===== config.mk =====
export PLATFORM = asap7
export DESIGN_NAME = egress_drain
export DESIGN_NICKNAME = d
export VERILOG_FILES = /design/src/rtl/pcie_egress_pkg.sv /design/src/rtl/rr_selector.sv /design/src/rtl/egress_drain.sv
export SDC_FILE = /design/constraint.sdc
export NUM_CORES = 1
export LEC_CHECK = 0
export BUFFER_PORTS_ARGS = -buffer_cell BUFx2_ASAP7_75t_R
export CAP_MARGIN = 10
export CORE_AREA = 1 1 11.4 11.6
export CORNER = BC
export DETAILED_ROUTE_END_ITERATION = 8
export DIE_AREA = 0 0 12.4 12.6
export GPL_TIMING_DRIVEN = 0
export PLACE_DENSITY = 0.79
export SYNTH_ARGS = -nofsm -noshare
export SYNTH_HDL_FRONTEND = slang
export SYNTH_SLANG_ARGS = --single-unit
export TNS_END_PERCENT = 20

===== constraint.sdc =====
# times in ps, capacitances in fF
create_clock -name clk -period 400 [get_ports clk]
set_input_delay 80 -clock clk [delete_from_list [all_inputs] [get_ports clk]]
set_output_delay 80 -clock clk [all_outputs]
set_load 2 [all_outputs]

===== src/rtl/pcie_egress_pkg.sv =====
// Shared types and constants for the egress drain stage and its round-robin selector.
package pcie_egress_pkg;

  typedef enum logic [1:0] {
    IDLE  = 2'd0,
    POP   = 2'd1,
    LATCH = 2'd2,
    SEND  = 2'd3
  } egress_state_t;

  localparam int unsigned NUM_FIFOS = 4;
  localparam logic [2:0]  IDX_BASE  = 3'd4;
  localparam logic [1:0]  PTR_RESET = 2'd3;

  function automatic logic [NUM_FIFOS-1:0] fifo_onehot(input logic [1:0] sel);
    return NUM_FIFOS'(1) << sel;
  endfunction

endpackage


===== src/rtl/rr_selector.sv =====
// Combinational round-robin arbiter: grants the first requester strictly after ptr, wrapping 3->0.
module rr_selector
  import pcie_egress_pkg::*;
(
  input  logic [NUM_FIFOS-1:0] req,
  input  logic [1:0]           ptr,
  output logic [1:0]           grant,
  output logic                 any
);

  logic [1:0] w_cand;

  // Scan from farthest to nearest so the closest requester after ptr wins.
  always_comb begin
    grant  = '0;
    w_cand = '0;
    any    = |req;
    for (int unsigned k = NUM_FIFOS; k >= 1; k--) begin
      w_cand = ptr + 2'(k);
      if (req[w_cand]) grant = w_cand;
    end
  end

endmodule


===== src/rtl/egress_drain.sv =====
// Egress drain: round-robin pops from F4..F7, registered valid/ready egress, per-FIFO counters.
// Build option: define EGRESS_CNT_SAT_EN for saturating counters (default wraps).
module egress_drain
  import pcie_egress_pkg::*;
#(
  parameter int unsigned TAMANO_DATOS = 12,
  parameter int unsigned CONTADOR_W   = 5
) (
  input  logic                    clk,
  input  logic                    reset,
  input  logic                    init,
  input  logic                    enable,
  input  logic [NUM_FIFOS-1:0]    empty_in,
  input  logic [TAMANO_DATOS-1:0] data_in4,
  input  logic [TAMANO_DATOS-1:0] data_in5,
  input  logic [TAMANO_DATOS-1:0] data_in6,
  input  logic [TAMANO_DATOS-1:0] data_in7,
  output logic [NUM_FIFOS-1:0]    pop_out,
  output logic [TAMANO_DATOS-1:0] data_out,
  output logic [1:0]              src_out,
  output logic                    valid_out,
  input  logic                    ready_in,
  input  logic                    req,
  input  logic [2:0]              idx,
  output logic [CONTADOR_W-1:0]   cuenta,
  output logic                    cuenta_valid
);

  egress_state_t            r_state;
  logic [1:0]               r_ptr;
  logic [1:0]               r_sel;
  logic [NUM_FIFOS-1:0]     r_pop;
  logic [TAMANO_DATOS-1:0]  r_data;
  logic [1:0]               r_src;
  logic                     r_valid;
  logic [CONTADOR_W-1:0]    r_cnt [NUM_FIFOS];
  logic [CONTADOR_W-1:0]    r_cuenta;
  logic                     r_cuenta_valid;

  logic [1:0]               w_grant;
  logic                     w_any;
  logic [TAMANO_DATOS-1:0]  w_data_sel;
  logic                     w_inc;
  logic [CONTADOR_W-1:0]    w_cnt_next;

  rr_selector u_rr (
    .req   (~empty_in),
    .ptr   (r_ptr),
    .grant (w_grant),
    .any   (w_any)
  );

  always_comb begin
    w_data_sel = '0;
    case (r_sel)
      2'd0:    w_data_sel = data_in4;
      2'd1:    w_data_sel = data_in5;
      2'd2:    w_data_sel = data_in6;
      default: w_data_sel = data_in7;
    endcase
  end

  always_ff @(posedge clk or posedge reset) begin
    if (reset) begin
      r_state <= IDLE;
      r_ptr   <= PTR_RESET;
      r_sel   <= '0;
      r_pop   <= '0;
      r_data  <= '0;
      r_src   <= '0;
      r_valid <= 1'b0;
    end else begin
      case (r_state)
        IDLE: begin
          if (enable && w_any) begin
            r_sel   <= w_grant;
            r_pop   <= fifo_onehot(w_grant);
            r_state <= POP;
          end
        end
        POP: begin
          r_pop   <= '0;
          r_state <= LATCH;
        end
        LATCH: begin
          r_data  <= w_data_sel;
          r_src   <= r_sel;
          r_valid <= 1'b1;
          r_state <= SEND;
        end
        SEND: begin
          if (ready_in) begin
            r_valid <= 1'b0;
            r_ptr   <= r_sel;
            r_state <= IDLE;
          end
        end
        default: r_state <= IDLE;
      endcase
      // init overrides any pointer update from a same-cycle acceptance.
      if (init) r_ptr <= PTR_RESET;
    end
  end

  assign w_inc = (r_state == SEND) && ready_in;

`ifdef EGRESS_CNT_SAT_EN
  assign w_cnt_next = (r_cnt[r_sel] == '1) ? r_cnt[r_sel] : r_cnt[r_sel] + CONTADOR_W'(1);
`else
  assign w_cnt_next = r_cnt[r_sel] + CONTADOR_W'(1);
`endif

  always_ff @(posedge clk or posedge reset) begin
    if (reset) begin
      for (int unsigned k = 0; k < NUM_FIFOS; k++) r_cnt[k] <= '0;
    end else if (init) begin
      for (int unsigned k = 0; k < NUM_FIFOS; k++) r_cnt[k] <= '0;
    end else if (w_inc) begin
      r_cnt[r_sel] <= w_cnt_next;
    end
  end

  always_ff @(posedge clk or posedge reset) begin
    if (reset) begin
      r_cuenta       <= '0;
      r_cuenta_valid <= 1'b0;
    end else if (req) begin
      if (idx >= IDX_BASE) begin
        r_cuenta       <= r_cnt[idx[1:0]];
        r_cuenta_valid <= 1'b1;
      end else begin
        r_cuenta       <= '0;
        r_cuenta_valid <= 1'b0;
      end
    end else begin
      r_cuenta_valid <= 1'b0;
    end
  end

  assign pop_out      = r_pop;
  assign data_out     = r_data;
  assign src_out      = r_src;
  assign valid_out    = r_valid;
  assign cuenta       = r_cuenta;
  assign cuenta_valid = r_cuenta_valid;

endmodule


==> results of run 1 <==
==> state kept, by name, summed over array words and instances, names as in the netlist <==
name,count
r_cnt,20
data_out,12
cuenta,5
pop_out,4
r_ptr,2
r_sel,2
r_state,2
src_out,2
cuenta_valid,1
valid_out,1
==> path summary, 6_finish.rpt <==
check | slack (ps) | to
worst min register to register | 48 | valid_out
worst max-delay path | 177 | r_cnt[19]
worst max register to register | 177 | r_cnt[19]
min in group clk | 48 | valid_out
worst min-delay path | 47 | cuenta[0]
max in group asynchronous | 276 | pop_out[2]
==> kinds of logic after synthesis <==
| group | synth area share |
|---|---|
| compound gates | 0.274 |
| xor+xnor | 0.00708 |
| buf+inv | 0.0908 |
| flops | 0.408 |
| other cells | 0.000924 |
| simple gates | 0.219 |
==> stage by stage <==
| step | instances | total power [uW] | hold WS [ps] | utilization | cell area, um2 |
|---|---|---|---|---|---|
| floorplan | 410 | 723 | 44.5 | - | 49.5 |
| global placement | 570 | 822 | 46.1 | 0.544 | 57.9 |
| detailed placement | 572 | 831 | 47.2 | 0.549 | 58.4 |
| CTS | 580 | 929 | 47.2 | 0.556 | 59.2 |
| global route | 580 | 964 | 47.0 | 0.556 | 59.2 |
| finish | 580 | 930 | 47.2 | 0.556 | 59.2 |
==> worst max-delay path, delay by kind of cell (launching register included) <==
family / cells / cell delay [ps]
AND/OR/NAND/NOR: 2 / 41
buffers and inverters: 2 / 41
flip-flops: 1 / 61
AO/OA/AOI/OAI: 3 / 66
==> placed cells by master, fill, tap and decap left out, types with 3 or more instances in the layout <==
master,instances
BUFx3,3
DFFASRHQNx1,51
NAND2x1,39
OA21x2,7
INVx1,52
AND3x1,11
AND2x2,31
NOR2x1,15
AO32x1,8
OR3x1,10
AO222x2,6
OA222x2,6
AO21x1,43
BUFx6f,3
BUFx12f,3
OR2x2,6
AOI21x1,3
OA211x2,33
AO22x1,6
BUFx2,104
TIEHIx1,51
==> per-layer routing <==
metal,wire (um),vias up,GRT usage
M5,60,0,0.0339
M4,151,68,0.0197
M2,364,2049,0.197
M7,0,-,0
M6,0,0,0
M3,517,317,0.171
M1,-,1479,-
==> layout make-up <==
type	instances	area share
multi-input combinational	234	0.400
sequential	51	0.327
timing repair buffer	86	0.112
inverter	54	0.0404
tie	51	0.0377
tap	76	0.0375
buffer	20	0.0323
clock buffer	8	0.0126
==> where the power goes <==
part | switching (uW) | leakage, uW | internal [uW]
logic | 288 | 0.0242 | 287
registers | 28.5 | 0.00552 | 225
clock network | 60.6 | 0.000533 | 40.4
total | 377 | 0.0303 | 552
==> results.cfg, run 1 <==
[floorplan]
die_y_um = 12.6
row_count = 38
num_io_pins = 86
core_um2 = 106
dieArea_um2 = 156
start_util = 0.445
die_w_um = 12.4

[layout]
area_delta_synth_final_pct = 24.9
seq_area_um2 = 19.3
drive_gt1_frac = 0.415
num-nets-final = 564
diodes = 0
n_fill_cell = 560
multi_input_area_um2 = 23.7

[route]
drt_wl_total_um = 1090
wl_per_cell_um = 1.88
firstDrtPassIters = 4
remaining_drc_errors = 0
dr_total_vias = 3913
viasPerCell = 6.75
ant_nets = 0
drtIter0Drc = 112

[timing]
final.setup.tns_ps = 0
slew_viol_final = 0
hold_violations = 0
slew_headroom = 0.752
worst_pin_slew_ps = 79.4
finalSetupViolCount = 0
max_freq_ghz = 4.48
layout_setup_ws_ps = 177
finalCritPeriodShare = 0.558
layout_min_cycle_time_ps = 223
grt_setup_unrepaired = false
finClkSkew_ps = 3.76

[grt]
overflow = 0
grt_max_degree = 23
grt_pass1_vias = 3638
grt_pass1_wl_um = 1760
grt_usage = 0.0860

[pwr]
p_leak_uw = 0.0303
p_per_area_nw_per_um2 = 15700
max-vdd-ir-drop_v = 0.00704

[logic_synthesis]
synth_common_cells = INVx1, DFFASRHQNx1, AO21x1, NAND2x1, OA211x2
syn_inst = 360
synth-main-ff-cell = DFFASRHQNx1
synth_area_leader_cell = DFFASRHQNx1
ys_warn_count = 1
seq_area_frac_synth = 0.408
ys_async_sr_fraction = 1.00
synth.top_cells.by_area = DFFASRHQNx1, OA211x2, AO21x1
syn-cell-area_um2 = 47.4
ys_ff_latch = 51
avgSynthCellArea_um2 = 0.132
yosysMostFrequentCell = INVx1
ys_types = 29
yosysTopAreaCellShare = 0.408

[clock_network]
clock-root-buffer = BUFx2
path_clk_slew_ps = 33
post-cts-setup-buffer-count = 0
cts_inserted_buffers = 5
clkLatencyLatePin_ps = 44
ctsHoldBuffers = 0
htree_levels = 2
cts_tree = built
clk_path_buf_depth = 2
cts_resized = 0
clkSinkCount = 51

[setup_path]
ff2ff_path_depth = 7
r2r_start = r_sel[1]
slowest_delay_ps = 61
cp-startpoint = r_sel[1]
cp.arrival_ps = 254
cp-end-kind = register
crit_slowest_cell = DFFASRHQNx1
crit_type = register to register
startpoint_type = register
required_ps = 431
crit_chain = INVx2 > BUFx2 > OA211x2 > OA222x2 > AND2x4 > AND4x1 > AO221x2
critPathMaxFanout = 10

[place]
place_ws_ps = 160
hpwl_um = 866
globalplace.congestion = 0.567
numPortBuffers = 84

[hold_path]
hold_path.class = input port to async pin

[flow_run]
drv_cap = 0

[status]
status = complete, no violations
Note: power is estimated with default switching activity, not from simulation.
==> run 2: changes to the inputs <==
--- a/config.mk
+++ b/config.mk
@@ -5,14 +5,15 @@
 export SDC_FILE = /design/constraint.sdc
 export NUM_CORES = 1
 export LEC_CHECK = 0
+export ABC_AREA = 1
 export BUFFER_PORTS_ARGS = -buffer_cell BUFx2_ASAP7_75t_R
 export CAP_MARGIN = 10
-export CORE_AREA = 1 1 11.4 11.6
+export CORE_AREA = 1 1 11.7 11.9
 export CORNER = BC
 export DETAILED_ROUTE_END_ITERATION = 8
-export DIE_AREA = 0 0 12.4 12.6
+export DIE_AREA = 0 0 12.7 12.9
 export GPL_TIMING_DRIVEN = 0
-export PLACE_DENSITY = 0.79
+export PLACE_DENSITY = 0.81
 export SYNTH_ARGS = -nofsm -noshare
 export SYNTH_HDL_FRONTEND = slang
 export SYNTH_SLANG_ARGS = --single-unit
==> constraint.sdc (replaced) <==
# times in ps, capacitances in fF
create_clock -name clk -period 190 [get_ports clk]
set_input_delay 38 -clock clk [delete_from_list [all_inputs] [get_ports clk]]
set_output_delay 38 -clock clk [all_outputs]
set_load 2 [all_outputs]
==> results.cfg, run 2 <==
[setup_path]
slowest_delay_ps = 60
path_buf_inv = 2
crit_chain = BUFx6f > BUFx6f > NOR2x1 > OAI21x1 > NAND2x1 > NAND3x1 > XOR2x2 > OAI22x1
cp-end-kind = register
critPathMaxFanout = 7
crit_type = register to register
cp.arrival_ps = 240
required_ps = 220
cpLargestDelayFamily = flip-flops
startpoint_type = register
crit_slowest_cell = DFFASRHQNx1
worst_path_most_repeated_cell = BUFx6f

[floorplan]
dieArea_um2 = 164
core_um2 = 115
row_count = 40
num_io_pins = 86
die_w_um = 12.7
start_util = 0.435
die_y_um = 12.9

[timing]
finalSetupViolCount = 20
max_freq_ghz = 4.76
slew_viol_final = 0
finalCritPeriodShare = 1.10
slew_headroom = 0.666
grt_setup_unrepaired = true
worst_pin_slew_ps = 107
finClkSkew_ps = 3.26
hold_violations = 0
layout_setup_ws_ps = -19.9
layout_min_cycle_time_ps = 210

[place]
placed_area_um2 = 61.1
hpwl_um = 863
place_inst = 598
globalplace.congestion = 0.571
numPortBuffers = 85

[layout]
num-nets-final = 593
instances_no_fill = 613
drive_gt1_frac = 0.311
area_delta_synth_final_pct = 26.4
regMostFlops = r_cnt
diodes = 0
largest_reg_flops = 20
final_common_cell = BUFx2
final_area_um2 = 63.1
final_cell_mix = BUFx2, INVx1, AO21x1

[grt]
grt_pass1_wl_um = 1740
use_m3 = 0.165
overflow = 0
grtUsagem4 = 0.0190
grt_usage = 0.0816
m2_usage = 0.183
grt-busiest-layer = M2
grt_max_degree = 22
grt_pass1_vias = 3752

[flow_run]
drv_cap = 0

[logic_synthesis]
synthAdderAreaFrac = 0
ys_types = 32
syn_inst = 381
ys_ff_latch = 51
ys_warn_count = 1
synth.top_cells.by_area = DFFASRHQNx1, AO21x1, NOR2x1
ys_async_sr_fraction = 1.00
synth_comb_area_leader = compound AO/OA/AOI/OAI gates
yosysMostFrequentCell = INVx1
syn-cell-area_um2 = 49.9
synth_xor_area_frac = 0.0161
avgSynthCellArea_um2 = 0.131
yosysTopAreaCellShare = 0.387
yosys.area_share.simple = 0.202
synth_compound_area_frac = 0.296
synth_area_leader_cell = DFFASRHQNx1
seq_area_frac_synth = 0.387
synth-main-ff-cell = DFFASRHQNx1
synth_common_cells = INVx1, AO21x1, DFFASRHQNx1, NOR2x1, NAND2x1

[pwr]
p_leak_uw = 0.0300
p_int_uw = 1180
seq_power_share = 0.257
clkPwrFrac = 0.122
p_per_area_nw_per_um2 = 33300
max-vdd-ir-drop_v = 0.0214
switching_share = 0.437
combPwrFrac = 0.622
power_switching_uw = 918

[route]
remaining_drc_errors = 0
route.m4.wl_um = 116
drt_wl_total_um = 1080
drtIter0Drc = 72
wl_m3_um = 526
ant_nets = 0
drt-m2-wl_um = 376
firstDrtPassIters = 6
viasPerCell = 6.44
wl_per_cell_um = 1.77
dr_total_vias = 3948

[clock_network]
clk_path_buf_depth = 2
path_clk_slew_ps = 21
ctsHoldBuffers = 0
clkLatencyLatePin_ps = 44
clkSinkCount = 51
clock-root-buffer = BUFx4
cts_tree = built
cts_inserted_buffers = 5
htree_levels = 2

[status]
violations = negative setup slack
status = finished, violations left

[hold_path]
hold_path.class = input port to register
run 2: worst paths after layout:
path / start / depth (start not counted) / slack, ps / to
setup / recovery: r_sel[0] / 8 / -20 / r_cnt[13]
hold / removal: idx[2] / 2 / 8 / cuenta_valid
setup reg to reg: r_sel[0] / 8 / -20 / r_cnt[13]
hold reg to reg: r_cnt[8] / 1 / 39 / r_cnt[8]
max in group asynchronous: reset / 4 / 88 / cuenta[2]
min in group asynchronous: reset / 2 / 16 / pop_out[2]
run 2: cell type report:
class / count / area (um2)
Inverter: 73 / 3.43
Sequential cell: 51 / 19.3
Tap cell: 80 / 2.33
Tie cell: 51 / 2.23
Clock inverter: 1 / 0.0729
Buffer: 13 / 1.55
Timing Repair inverter: 1 / 0.0583
Multi-Input combinational cell: 243 / 25.8
Clock buffer: 7 / 0.919
Fill cell: 579 / 51.8
Timing Repair Buffer: 93 / 7.33
run 2: routing by layer:
layer,part of all wire,vias up
M2,0.35,2096
M1,-,1506
M6,0,0
M4,0.11,77
M3,0.49,269
M5,0.058,0
M7,0,-
run 2: kinds of logic (layout without fill, tap and decap cells):
logic type             count (synthesis)  after routing
AO/OA/AOI/OAI                        136            136
XOR/XNOR                               5              5
buffers and inverters                 86            188
flip-flops                            51             51
other                                  1             51
AND/OR/NAND/NOR                      102            102
run 2: worst register-to-register path: cells and delay by family (launching register included):
family	cells	stage delay (ps)
DFF	1	60
and+or+nand+nor	3	43
AOI/OAI and AO/OA	2	24
buffers and inverters	2	39
xor gates and xnor gates	1	31
run 2: per-stage QoR:
| stage | power (uW) | util | hold WS, ps | worst slack (ps) | setup TNS (ps) |
|---|---|---|---|---|---|
| finish | 2100 | 0.549 | 7.69 | -19.9 | -213 |
| detailed placement | 1800 | 0.532 | 39.0 | -20.9 | -177 |
| CTS | 2100 | 0.549 | 6.98 | -17.2 | -177 |
| global placement | 1780 | 0.528 | 39.0 | -28.8 | -206 |
| floorplan | 1570 | - | 38.0 | -7.09 | -29.6 |
| global route | 2180 | 0.549 | 7.34 | -24.0 | -376 |
run 2: power by group through the flow:
stage | Sequential (uW) | Clock (uW) | Combinational [uW]
after floorplan | 545 | 0 | 1030
after global placement | 550 | 0 | 1230
after detailed placement | 551 | 0 | 1250
after CTS | 541 | 259 | 1300
after global routing | 545 | 270 | 1360
final | 539 | 255 | 1310
run 2: repair_timing:
action | CTS | global route
setup endpoints to repair | 23 | 27
gates cloned | 1 | 0
pin swaps | 10 | 9
gates resized for setup | 9 | 3
setup buffers | 6 | 0
==> run 3: changes to the inputs <==
--- a/config.mk
+++ b/config.mk
@@ -8,12 +8,12 @@
 export ABC_AREA = 1
 export BUFFER_PORTS_ARGS = -buffer_cell BUFx2_ASAP7_75t_R
 export CAP_MARGIN = 10
-export CORE_AREA = 1 1 11.7 11.9
+export CORE_AREA = 1 1 11.1 11.3
 export CORNER = BC
 export DETAILED_ROUTE_END_ITERATION = 8
-export DIE_AREA = 0 0 12.7 12.9
+export DIE_AREA = 0 0 12.1 12.3
 export GPL_TIMING_DRIVEN = 0
-export PLACE_DENSITY = 0.81
+export PLACE_DENSITY = 0.87
 export SYNTH_ARGS = -nofsm -noshare
 export SYNTH_HDL_FRONTEND = slang
 export SYNTH_SLANG_ARGS = --single-unit
==> results.cfg, run 3 (synthesized netlist as in run 2, its figures left out) <==
[timing]
slew_headroom = 0.759
max_freq_ghz = 4.80
worst_pin_slew_ps = 77.2
finalCritPeriodShare = 1.10
slew_viol_final = 0
finClkSkew_ps = 3.63
layout_setup_ws_ps = -18.2
layout_min_cycle_time_ps = 208
fin_hold_ws_ps = 7.65
hold_violations = 0
finalSetupViolCount = 21
grt_setup_unrepaired = true
final.setup.tns_ps = -245

[route]
viasPerCell = 6.59
dr_total_vias = 3989
drtIter0Drc = 72
firstDrtPassIters = 4
remaining_drc_errors = 0
drt_wl_total_um = 1080
wl_per_cell_um = 1.79
ant_nets = 0

[flow_run]
drv_cap = 0

[pwr]
p_per_area_nw_per_um2 = 32200
clkPwrFrac = 0.080
p_leak_uw = 0.0292
p_int_uw = 1090
power_switching_uw = 915
seq_power_share = 0.266
max-vdd-ir-drop_v = 0.0153
switching_share = 0.456
combPwrFrac = 0.654

[layout]
final_common_cell = BUFx2
diodes = 0
area_delta_synth_final_pct = 24.7
drive_gt1_frac = 0.309
num-nets-final = 593
n_fill_cell = 497
largest_reg_flops = 20
instances_no_fill = 605
final_cell_mix = BUFx2, INVx1, AO21x1
regMostFlops = r_cnt

[setup_path]
ff2ff_path_depth = 10
crit_slowest_cell = DFFASRHQNx1
cp.arrival_ps = 238
critPathMaxFanout = 5
path_buf_inv = 2
startpoint_type = register
required_ps = 219
r2r_start = r_sel[0]
cp-end-kind = register
cpLargestDelayFamily = simple AND/OR/NAND/NOR gates
crit_type = register to register
worst_path_most_repeated_cell = NAND2x2
r2r_slack_ps = -18
slowest_delay_ps = 47
crit_chain = BUFx3 > INVx4 > NOR2x1 > OAI21x1 > NAND2x2 > NAND2x2 > NOR2x1 > AOI21x1 > OAI21x1 > NAND2x2
reg2reg_to = r_cnt[4]

[floorplan]
core_um2 = 100
row_count = 37
die_y_um = 12.3
dieArea_um2 = 149
start_util = 0.498
die_w_um = 12.1
num_io_pins = 86

[hold_path]
hold_path.class = input port to async pin

[grt]
grt_pass1_wl_um = 1750
grt_usage = 0.0907
overflow = 0
grt_pass1_vias = 3784
grt_max_degree = 24

[status]
status = finished, violations left
violations = negative setup slack

[place]
hpwl_um = 860
place_inst = 592
numPortBuffers = 85
globalplace.congestion = 0.568

[clock_network]
clkSinkCount = 51
htree_levels = 2
cts_tree = built
clk_path_buf_depth = 2
cts_inserted_buffers = 5
path_clk_slew_ps = 29
clkLatencyLatePin_ps = 42
clock-root-buffer = BUFx2
==> run 3: how the worst max path moves through the flow <==
stage	startpoint	endpoint	slack [ps]	cells after the start
6_report	r_sel[0]	r_cnt[4]	-18	10
5_1_grt	r_sel[0]	r_cnt[9]	-24	10
4_1_cts	r_sel[0]	r_cnt[9]	-17	10
3_5_place_dp	r_sel[0]	r_cnt[4]	-23	9
3_3_place_gp	reset	r_ptr[1]	-25	2
2_1_floorplan	r_sel[0]	r_cnt[4]	-7	9
==> run 3: power by group through the flow <==
| stage | logic (uW) | clock network [uW] | registers, uW |
|---|---|---|---|
| after CTS | 1300 | 162 | 534 |
| after floorplan | 1030 | 0 | 545 |
| after detailed placement | 1250 | 0 | 551 |
| after global routing | 1370 | 172 | 540 |
| after global placement | 1230 | 0 | 550 |
| final | 1310 | 160 | 534 |
==> run 3: per-stage QoR <==
step | area, um2 | total power [uW] | worst slack (ps) | utilization
6_report | 62.3 | 2010 | -18.2 | 0.621
3_5_place_dp | 61.0 | 1810 | -22.6 | 0.608
4_1_cts | 62.2 | 2000 | -16.5 | 0.620
3_3_place_gp | 60.5 | 1780 | -25.4 | 0.603
2_1_floorplan | 52.1 | 1570 | -7.09 | -
5_1_grt | 62.3 | 2080 | -24.1 | 0.621
==> run 3: layout make-up <==
| type | count | area [um2] | area share |
|---|---|---|---|
| multi-input cells | 243 | 25.9 | 0.416 |
| tie cells | 51 | 2.23 | 0.0358 |
| repair inverters | 1 | 0.0583 | 0.000937 |
| flip-flops and latches | 51 | 19.3 | 0.310 |
| plain buffers | 12 | 1.34 | 0.0215 |
| inverters | 73 | 3.43 | 0.0550 |
| repair buffers | 94 | 7.39 | 0.119 |
| clock buffers | 6 | 0.437 | 0.00702 |
| well taps | 74 | 2.16 | 0.0347 |
==> run 3: repair_timing <==
item                                    CTS  global route
gates cloned                              1             0
resized for setup                        11             1
endpoints found under the setup margin   28            26
setup buffers                             6             1
pin swaps                                12             7
hold buffers                              0             0
==> run 3: metal layers <==
| layer | vias to the layer above | wire length (um) | global-route usage |
|---|---|---|---|
| M1 | 1504 | - | - |
| M7 | - | 0 | 0 |
| M3 | 337 | 533 | 0.186 |
| M4 | 64 | 136 | 0.0247 |
| M2 | 2084 | 353 | 0.197 |
| M6 | 0 | 0 | 0 |
| M5 | 0 | 60 | 0.0352 |
==> run 3: worst register-to-register path: stages (launching register included) <==
cell         delay (ps)
DFFASRHQNx1          47
BUFx3                21
INVx4                11
NOR2x1               16
OAI21x1              21
NAND2x2              14
NAND2x2              12
NOR2x1               11
AOI21x1              20
OAI21x1              14
NAND2x2               9
